### config.mk
export PLATFORM = asap7
export DESIGN_NAME = sd_sector_loader
export DESIGN_NICKNAME = d
export VERILOG_FILES = /design/src/rtl/sd_sector_loader.sv
export SDC_FILE = /design/constraint.sdc
export NUM_CORES = 1
export LEC_CHECK = 0
export ABC_AREA = 1
export BUFFER_PORTS_ARGS = -buffer_cell BUFx2_ASAP7_75t_R
export CAP_MARGIN = 5
export CORE_ASPECT_RATIO = 1.25
export CORE_MARGIN = 2.5
export CORE_UTILIZATION = 60
export CORNER = TC
export CTS_CLUSTER_DIAMETER = 8
export DETAILED_ROUTE_END_ITERATION = 7
export PLACE_DENSITY = 0.95
export SYNTH_ARGS = -nofsm -noshare
export SYNTH_HDL_FRONTEND = slang
export SYNTH_SLANG_ARGS = --single-unit
### constraint.sdc
# times in ps, capacitances in fF
create_clock -name clock -period 660 [get_ports clock]
set_input_delay 66 -clock clock [delete_from_list [all_inputs] [get_ports clock]]
set_output_delay 66 -clock clock [all_outputs]
set_load 0.5 [all_outputs]
### src/rtl/sd_sector_loader.sv
// sd_sector_loader
//   Loads N consecutive 512-byte sectors from an SPI SD-card interface into
//   on-chip memory. One single-block read is issued per sector. Every received
//   byte is written one cycle after its strobe. The block reports completion
//   (done pulse) or a sticky timeout error.
//
// Ports
//   clock, reset                   system clock, async active-high reset
//   start, start_sector,
//   sector_count, dest_base        load request (sampled in IDLE/DONE/ERROR)
//   busy, done, error              status to the boot/load controller
//   sd_idle, sd_byte_valid, sd_byte  from the SD interface
//   sd_begin_read, sd_addr         single-block read request to the SD interface
//   mem_we, mem_addr, mem_wdata    byte write port into PRG/CHR RAM
//
// state    | meaning
// ---------+--------------------------------------------------------------
// IDLE     | waiting for start
// WAIT_RDY | waiting for the SD interface to report idle
// ISSUE    | sd_begin_read pulse with the card address of the current sector
// WAIT_ACK | waiting for sd_idle to drop; re-issues after two idle cycles
// RECEIVE  | writing data bytes; the 512th byte ends the sector
// SECT_END | advance the sector count; finish or fetch the next sector
// DONE     | one-cycle done pulse
// ERROR    | timeout seen; error held until the next accepted start

module sd_sector_loader #(
    parameter int MEM_ADDR_W     = 16,
    parameter int SECTOR_SHIFT   = 0,
    parameter int TIMEOUT_CYCLES = 1048576
) (
    input  logic                  clock,
    input  logic                  reset,
    input  logic                  start,
    input  logic [31:0]           start_sector,
    input  logic [15:0]           sector_count,
    input  logic [MEM_ADDR_W-1:0] dest_base,
    output logic                  busy,
    output logic                  done,
    output logic                  error,
    input  logic                  sd_idle,
    input  logic                  sd_byte_valid,
    input  logic [7:0]            sd_byte,
    output logic                  sd_begin_read,
    output logic [31:0]           sd_addr,
    output logic                  mem_we,
    output logic [MEM_ADDR_W-1:0] mem_addr,
    output logic [7:0]            mem_wdata
);

    localparam int TW = $clog2(TIMEOUT_CYCLES + 1);
    localparam logic [TW-1:0] T_LAST = TW'(TIMEOUT_CYCLES - 1);

    typedef enum logic [2:0] {
        S_IDLE,
        S_WAIT_RDY,
        S_ISSUE,
        S_WAIT_ACK,
        S_RECEIVE,
        S_SECT_END,
        S_DONE,
        S_ERROR
    } state_t;

    state_t                state;
    logic [31:0]           base_sector;
    logic [15:0]           num_sectors;
    logic [MEM_ADDR_W-1:0] base_addr;
    logic [8:0]            byte_cnt;
    logic [15:0]           sect_cnt;
    logic [TW-1:0]         tmo_cnt;
    logic                  ack_wait;

    logic [31:0]           next_sd_addr;
    logic [MEM_ADDR_W-1:0] next_mem_addr;
    logic                  tmo_counting;
    logic                  tmo_expire;

    always_comb begin
        next_sd_addr  = (base_sector + {16'd0, sect_cnt}) << SECTOR_SHIFT;
        // sector offset is truncated to the memory width, so the sum wraps
        next_mem_addr = base_addr + MEM_ADDR_W'({sect_cnt, 9'd0}) + MEM_ADDR_W'(byte_cnt);
        tmo_counting  = (state == S_WAIT_RDY) || (state == S_ISSUE) ||
                        (state == S_WAIT_ACK) || (state == S_RECEIVE);
        // a byte arriving in the expiry cycle takes priority over the timeout
        tmo_expire    = tmo_counting && (tmo_cnt == T_LAST) && !sd_byte_valid;
    end

    always_ff @(posedge clock or posedge reset) begin
        if (reset) begin
            state         <= S_IDLE;
            busy          <= 1'b0;
            done          <= 1'b0;
            error         <= 1'b0;
            sd_begin_read <= 1'b0;
            sd_addr       <= '0;
            mem_we        <= 1'b0;
            mem_addr      <= '0;
            mem_wdata     <= '0;
            base_sector   <= '0;
            num_sectors   <= '0;
            base_addr     <= '0;
            byte_cnt      <= '0;
            sect_cnt      <= '0;
            tmo_cnt       <= '0;
            ack_wait      <= 1'b0;
        end else begin
            done          <= 1'b0;
            mem_we        <= 1'b0;
            sd_begin_read <= 1'b0;

            if (tmo_expire) begin
                state <= S_ERROR;
                error <= 1'b1;
                busy  <= 1'b0;
            end else begin
                if (tmo_counting)
                    tmo_cnt <= sd_byte_valid ? '0 : tmo_cnt + 1'b1;

                case (state)
                    S_IDLE, S_DONE, S_ERROR: begin
                        if (state == S_DONE)
                            state <= S_IDLE;
                        if (start) begin
                            base_sector <= start_sector;
                            num_sectors <= sector_count;
                            base_addr   <= dest_base;
                            error       <= 1'b0;
                            byte_cnt    <= '0;
                            sect_cnt    <= '0;
                            tmo_cnt     <= '0;
                            ack_wait    <= 1'b0;
                            if (sector_count == 16'd0) begin
                                state <= S_DONE;
                                done  <= 1'b1;
                            end else begin
                                state <= S_WAIT_RDY;
                                busy  <= 1'b1;
                            end
                        end
                    end

                    S_WAIT_RDY: begin
                        if (sd_idle) begin
                            state         <= S_ISSUE;
                            sd_begin_read <= 1'b1;
                            sd_addr       <= next_sd_addr;
                            tmo_cnt       <= '0;
                        end
                    end

                    S_ISSUE: begin
                        state    <= S_WAIT_ACK;
                        ack_wait <= 1'b0;
                    end

                    S_WAIT_ACK: begin
                        if (!sd_idle) begin
                            state <= S_RECEIVE;
                        end else if (ack_wait) begin
                            // command not taken after two cycles: pulse again
                            state         <= S_ISSUE;
                            sd_begin_read <= 1'b1;
                            sd_addr       <= next_sd_addr;
                            tmo_cnt       <= '0;
                            ack_wait      <= 1'b0;
                        end else begin
                            ack_wait <= 1'b1;
                        end
                    end

                    S_RECEIVE: begin
                        if (sd_byte_valid) begin
                            mem_we    <= 1'b1;
                            mem_wdata <= sd_byte;
                            mem_addr  <= next_mem_addr;
                            byte_cnt  <= byte_cnt + 9'd1;
                            if (byte_cnt == 9'd511)
                                state <= S_SECT_END;
                        end
                    end

                    S_SECT_END: begin
                        sect_cnt <= sect_cnt + 16'd1;
                        if (sect_cnt + 16'd1 == num_sectors) begin
                            state <= S_DONE;
                            done  <= 1'b1;
                            busy  <= 1'b0;
                        end else begin
                            // WAIT_RDY also absorbs the CRC trailer bytes
                            state <= S_WAIT_RDY;
                        end
                    end

                    default: state <= S_IDLE;
                endcase
            end
        end
    end

endmodule

==> impl_metrics.ini, run 1 <==
[grt]
grt_start_max_net_pins = 131
grt_remaining_overflow = 0
grt_pass1_wl_um = 5407
grt_usage = 0.08973
grt_pass1_vias = 11025

[hold_path]
min_path_type = in2async

[power]
combPwrFrac = 0.485
total_power_uw = 1586
p_int_uw = 930.2
p_leak_uw = 0.1283
switching_share = 0.4136
p_switching_uw = 656.1
cellPowerDensity_nw_per_um2 = 8367
clock_power_share = 0.163
seqPwrFrac = 0.352
ir_drop_v = 0.003535

[timing]
fin_tns_setup_ps = 0
tightest_slew_ps = 249.2
grt_setup_unrepaired = false
hold_viol = 0
fin_ws_ps = 152.6
fin_hold_ws_ps = 6.564
max_freq_mhz = 1971
fin_crit_sh = 0.7688
clock_skew_ps = 6.801
maxSlewHeadroom = 0.2212
period_needed_ps = 507.4
setup_violations = 0
drv_slew = 0

[critical_path]
r2r-start = state[1]
worstSetupPathType = reg2reg
worstSetupEndpointType = register
cp_data_required_time_ps = 727
reg2reg_to = sd_addr[9]
path_max_fanout = 20
rr_worst_depth = 9
crit_top_cell = NOR2x2
cp.arrival_ps = 574
max_stage_delay_ps = 86
r2r_slack_ps = 153
slowest_stage = DFFASRHQNx1
cp-start-kind = register
path_cells = NAND2x2, NOR2x2, AOI21x1, AND2x4, AND4x1, NOR2x2, BUFx3, NOR2x1, AO21x1

[floorplan]
start_util = 0.6092
design.portCount = 138
core_sq_um = 263.8
dieWidth_um = 19.64
die_y_um = 23.30
die_area_sq_um = 457.4
std_cell_rows = 67

[synthesis]
ys_types = 38
synthTopCellsByCount = 187 x INVx1, 186 x NOR2x1, 175 x DFFASRHQNx1, 171 x AO21x1, 69 x NAND2x1
syn_area_per_cell_sq_um = 0.1332
synth_ff_type = DFFASRHQNx1
synth_area_leaders = DFFASRHQNx1 41%, NOR2x1 10%, AO21x1 9.3%
synth_cells = 1206
synth_area_leader_cell = DFFASRHQNx1
synth_top_area_frac = 0.4129
synth_seq_cells = 175
yosysWarnings = 1
synth-async-reset-ratio = 1.000
seq_area_frac_synth = 0.4129
syn_area_sq_um = 160.7
yosysMostFrequentCell = INVx1

[detailed_routing]
firstDrtPassIters = 4
wl_m2_um = 1104
drt-total-wl_um = 3394
vias = 11471
drc = 0
ant_nets = 0
m4_length_um = 335
post_drt_wl_per_cell_um = 1.988
m3_length_um = 1834
vias_per_cell = 6.720
drt-initial-drc-count = 282

[cells_and_area]
fin_area_sq_um = 189.6
nNetsFinal = 1640
area_growth_pct = 18.01
antenna_cells = 0
fillCellCount = 1160
drive_above_1_share = 0.2524

[placed_design]
pre_cts_ws_ps = 164.1
hpwl_um = 2553
dpl_cell_area_sq_um = 179.0
place_congestion = 0.5890
numPortBuffers = 137

[clock_tree]
numCtsBuffers = 17
htreeDepth = 4
root_buffer = BUFx4
clk_latency_ps = 88
cts_tree = done
clkSinkCount = 175
clk_path_buf_depth = 2
clk_pin_slew_ps = 19

[job]
maxCapViolCount = 0

[outcome]
status = finished, final reports clean
[cells in the final DEF (no fill, tap or decap), types with 22 or more instances in the layout]
cell	count
BUFx2	201
XOR2x2	58
TIEHIx1	175
AOI21x1	39
AO32x1	22
INVx1	186
AO21x1	171
DFFASRHQNx1	175
NAND2x1	69
AND2x2	46
NOR2x1	186
AND3x1	33
OAI21x1	47
[critical path, delay by kind of cell, from the launching register on]
family	cells	cell delay [ps]
simple gates	6	253
flops	1	86
compound gates	2	76
buf+inv	1	58
[power by group through the flow]
stage	sequential [uW]	combinational [uW]	clock (uW)
after global placement	561	742	0
final	558	769	259
after detailed placement	563	756	0
after global routing	565	808	270
after CTS	557	768	261
after floorplan	539	659	0
[layout make-up]
type / count / area [sq um] / area share
Multi-Input combinational cell: 794 / 82.11 / 0.4331
Sequential cell: 175 / 66.34 / 0.3499
Timing Repair Buffer: 207 / 15.29 / 0.08066
Inverter: 190 / 8.398 / 0.04429
Tie cell: 175 / 7.655 / 0.04037
Tap cell: 134 / 3.907 / 0.02061
Clock buffer: 18 / 3.572 / 0.01884
Clock inverter: 14 / 2.333 / 0.01230
[sequential cells by signal, indices dropped and copies added, names as in the netlist, 3 cells and up]
register,flops
base_addr,16
state,3
sd_addr,32
byte_cnt,9
num_sectors,16
sect_cnt,16
mem_wdata,8
tmo_cnt,21
mem_addr,16
base_sector,32
[through the flow]
stage | std cells | utilization
after floorplan | 1380 | -
after global placement | 1611 | 0.6788
after detailed placement | 1611 | 0.6788
after CTS | 1703 | 0.7178
after global routing | 1707 | 0.7189
final | 1707 | 0.7189
[worst max-delay path by stage]
| stage | from | to | slack [ps] | depth (start not counted) |
|---|---|---|---|---|
| final | state[1] | sd_addr[9] | 153 | 9 |
| after global routing | state[1] | sd_addr[15] | 136 | 9 |
| after CTS | state[1] | sd_addr[21] | 160 | 9 |
| after detailed placement | state[1] | sd_addr[8] | 164 | 9 |
| after global placement | state[1] | sd_addr[21] | 175 | 9 |
| after floorplan | reset | ack_wait | 117 | 1 |
[cells by family after synthesis]
logic type | Yosys count | share of synthesized area
AO/OA/AOI/OAI | 320 | 0.2020
flip-flops | 175 | 0.4129
other | 1 | 0.0002722
adder cells (fa/ha/maj) | 3 | 0.003811
XOR/XNOR | 70 | 0.06996
AND/OR/NAND/NOR | 401 | 0.2353
buffers and inverters | 236 | 0.07577
[routing by layer]
metal	GRT usage	share of wire	vias to the layer above
M1	-	-	4402
M2	0.1795	0.33	6243
M3	0.2042	0.54	724
M4	0.02480	0.099	102
M5	0.02340	0.035	0
M6	0	0	0
M7	0	0	-
[repair_timing]
item / in CTS / in global routing
hold endpoints to repair: 60 / 4
hold buffers: 60 / 4
setup buffers: 0 / 0
resized for setup: 0 / 0
Power figures use the tool's default switching activity.
==> inputs of run 2 (changes only) <==
- ABC_AREA: 1 -> 0
- CORE_UTILIZATION: 60 -> 54
- PLACE_DENSITY: 0.95 -> 0.91
- clock period: 660 -> 406 ps (I/O delays scaled with it)
==> impl_metrics.ini, run 2 <==
[synthesis]
synth_cells = 1119
synth_area_leader_cell = DFFASRHQNx1
yosysMostFrequentCell = DFFASRHQNx1
synthTopCellsByCount = 175 x DFFASRHQNx1, 139 x OA21x2, 108 x INVx1, 97 x AO21x1, 90 x NAND2x1
synth_ff_type = DFFASRHQNx1
synth_area_leaders = DFFASRHQNx1 41%, OA21x2 8.9%, AO21x1 5.3%
syn_area_sq_um = 160.0
yosysWarnings = 1
synth_seq_cells = 175
synth-async-reset-ratio = 1.000
ys_types = 42
seq_area_frac_synth = 0.4145
syn_area_per_cell_sq_um = 0.1430
synth_top_area_frac = 0.4145

[grt]
grt_remaining_overflow = 0
grt_start_max_net_pins = 92
grt_pass1_vias = 11624
grt_pass1_wl_um = 5989
grt_usage = 0.09238

[placed_design]
placed_cells_incl_taps = 1588
pre_cts_ws_ps = -22.90
place_congestion = 0.5791
numPortBuffers = 137
dpl_cell_area_sq_um = 185.0
hpwl_um = 2719

[cells_and_area]
fillCellCount = 1225
final_common_cell = BUFx2
instances_no_fill = 1792
mostFrequentLayoutCells = 286 x BUFx2, 175 x DFFASRHQNx1, 175 x TIEHIx1, 139 x OA21x2, 105 x INVx1
nNetsFinal = 1719
antenna_cells = 0
largestRegisters = base_sector (32), sd_addr (32), tmo_cnt (21)
area_growth_pct = 27.17
drive_above_1_share = 0.4915
fin_area_sq_um = 203.5

[detailed_routing]
post_drt_wl_per_cell_um = 2.174
vias_per_cell = 6.988
drt-total-wl_um = 3896
drc = 0
vias = 12523
m3_length_um = 2147
m4_length_um = 434
drt-initial-drc-count = 320
wl_m2_um = 1177
ant_nets = 0
firstDrtPassIters = 4

[floorplan]
start_util = 0.5522
design.portCount = 138
std_cell_rows = 70
core_sq_um = 289.9
die_area_sq_um = 494.6
die_y_um = 24.25
dieWidth_um = 20.40

[clock_tree]
clkSinkCount = 175
htreeDepth = 4
cts_tree = done
clk_pin_slew_ps = 18
root_buffer = BUFx4
clk_path_buf_depth = 2
numCtsBuffers = 17
clk_latency_ps = 88

[timing]
max_freq_mhz = 2282
setup_violations = 16
fin_ws_ps = -32.22
period_needed_ps = 438.2
fin_crit_sh = 1.079
clock_skew_ps = 7.026
grt_setup_unrepaired = true
drv_slew = 0
hold_viol = 0
fin_tns_setup_ps = -195.3
tightest_slew_ps = 164.2
maxSlewHeadroom = 0.4869

[critical_path]
rr_worst_depth = 13
cp-start-kind = register
crit_start = base_addr[0]
slowest_stage = DFFASRHQNx1
path_cells = OA31x2, OR2x2, MAJx2, INVx2, FAx1, OAI21x1, AO221x1, OA211x2, NOR3x1, AO221x1, OA211x2, XNOR2x2, OA21x2
path_max_fanout = 3
max_stage_delay_ps = 70
cp_data_required_time_ps = 484
worstSetupEndpointType = register
r2r-start = base_addr[0]
worstSetupPathType = reg2reg
cp.arrival_ps = 517

[power]
ir_drop_v = 0.005792
p_leak_uw = 0.1626
total_power_uw = 2918
cellPowerDensity_nw_per_um2 = 14340

[outcome]
status = complete, but fails checks
violations = setup timing

[job]
maxCapViolCount = 0

[hold_path]
worstHoldStart = sd_byte_valid
min_path_type = in2reg
hold-path-cell-count = 4
-- run 2: layer usage --
metal	share of wire	GRT usage
M2	0.30	0.1819
M3	0.55	0.2125
M4	0.11	0.02650
M5	0.035	0.02313
M6	0	0
M7	0	0
-- run 2: worst paths after layout --
kind	end	slack [ps]
max	mem_addr[14]	-32
min	tmo_cnt[0]	8
max reg2reg	mem_addr[14]	-32
min reg2reg	sd_addr[18]	61
max in group asynchronous	num_sectors[12]	242
min in group asynchronous	mem_we	16
-- run 2: cells by family (layout without fill, tap and decap cells) --
logic type | count (synthesis) | count (layout) | synth area share
compound gates | 336 | 336 | 0.2277
simple gates | 304 | 304 | 0.1746
buf+inv | 180 | 539 | 0.06268
flops | 175 | 175 | 0.4145
xor+xnor | 98 | 98 | 0.09830
fa+ha+maj | 25 | 25 | 0.02186
other cells | 1 | 175 | 0.0002733
-- run 2: power by group --
part           total, uW  internal [uW]  switching (uW)
registers            922            743             179
logic               1580            884             692
clock network        420            220             200
-- run 2: layout make-up --
| type | instances | area [sq um] | area share |
|---|---|---|---|
| inverters | 109 | 4.884 | 0.02400 |
| clock buffers | 22 | 4.141 | 0.02035 |
| clock inverters | 10 | 1.152 | 0.005659 |
| well taps | 140 | 4.082 | 0.02006 |
| flip-flops and latches | 175 | 66.34 | 0.3260 |
| tie cells | 175 | 7.655 | 0.03761 |
| multi-input cells | 763 | 83.84 | 0.4119 |
| repair buffers | 398 | 31.43 | 0.1545 |
-- run 2: through the flow --
stage               utilization  hold WS (ps)
CTS                      0.6973         4.135
global placement         0.6384         57.20
finish                   0.7022         7.753
detailed placement       0.6384         58.07
floorplan                     -         51.27
global route             0.7022         3.644
-- run 2: what timing repair did --
action                                  4_1_cts  5_1_grt
gates resized for setup                       4        1
hold buffers                                147        1
setup buffers                                10       13
endpoints found under the setup margin       15       17
pin swaps                                    17       16
gates cloned                                  0        1
endpoints found under the hold margin       133        1
-- run 2: worst max-delay path, delay by kind of cell, from the launching register on --
| kind | cells | cell delay (ps) |
|---|---|---|
| AO/OA/AOI/OAI | 7 | 218 |
| XOR/XNOR | 1 | 35 |
| adder cells (fa/ha/maj) | 2 | 60 |
| buffers and inverters | 1 | 9 |
| AND/OR/NAND/NOR | 2 | 37 |
| flip-flops | 1 | 70 |
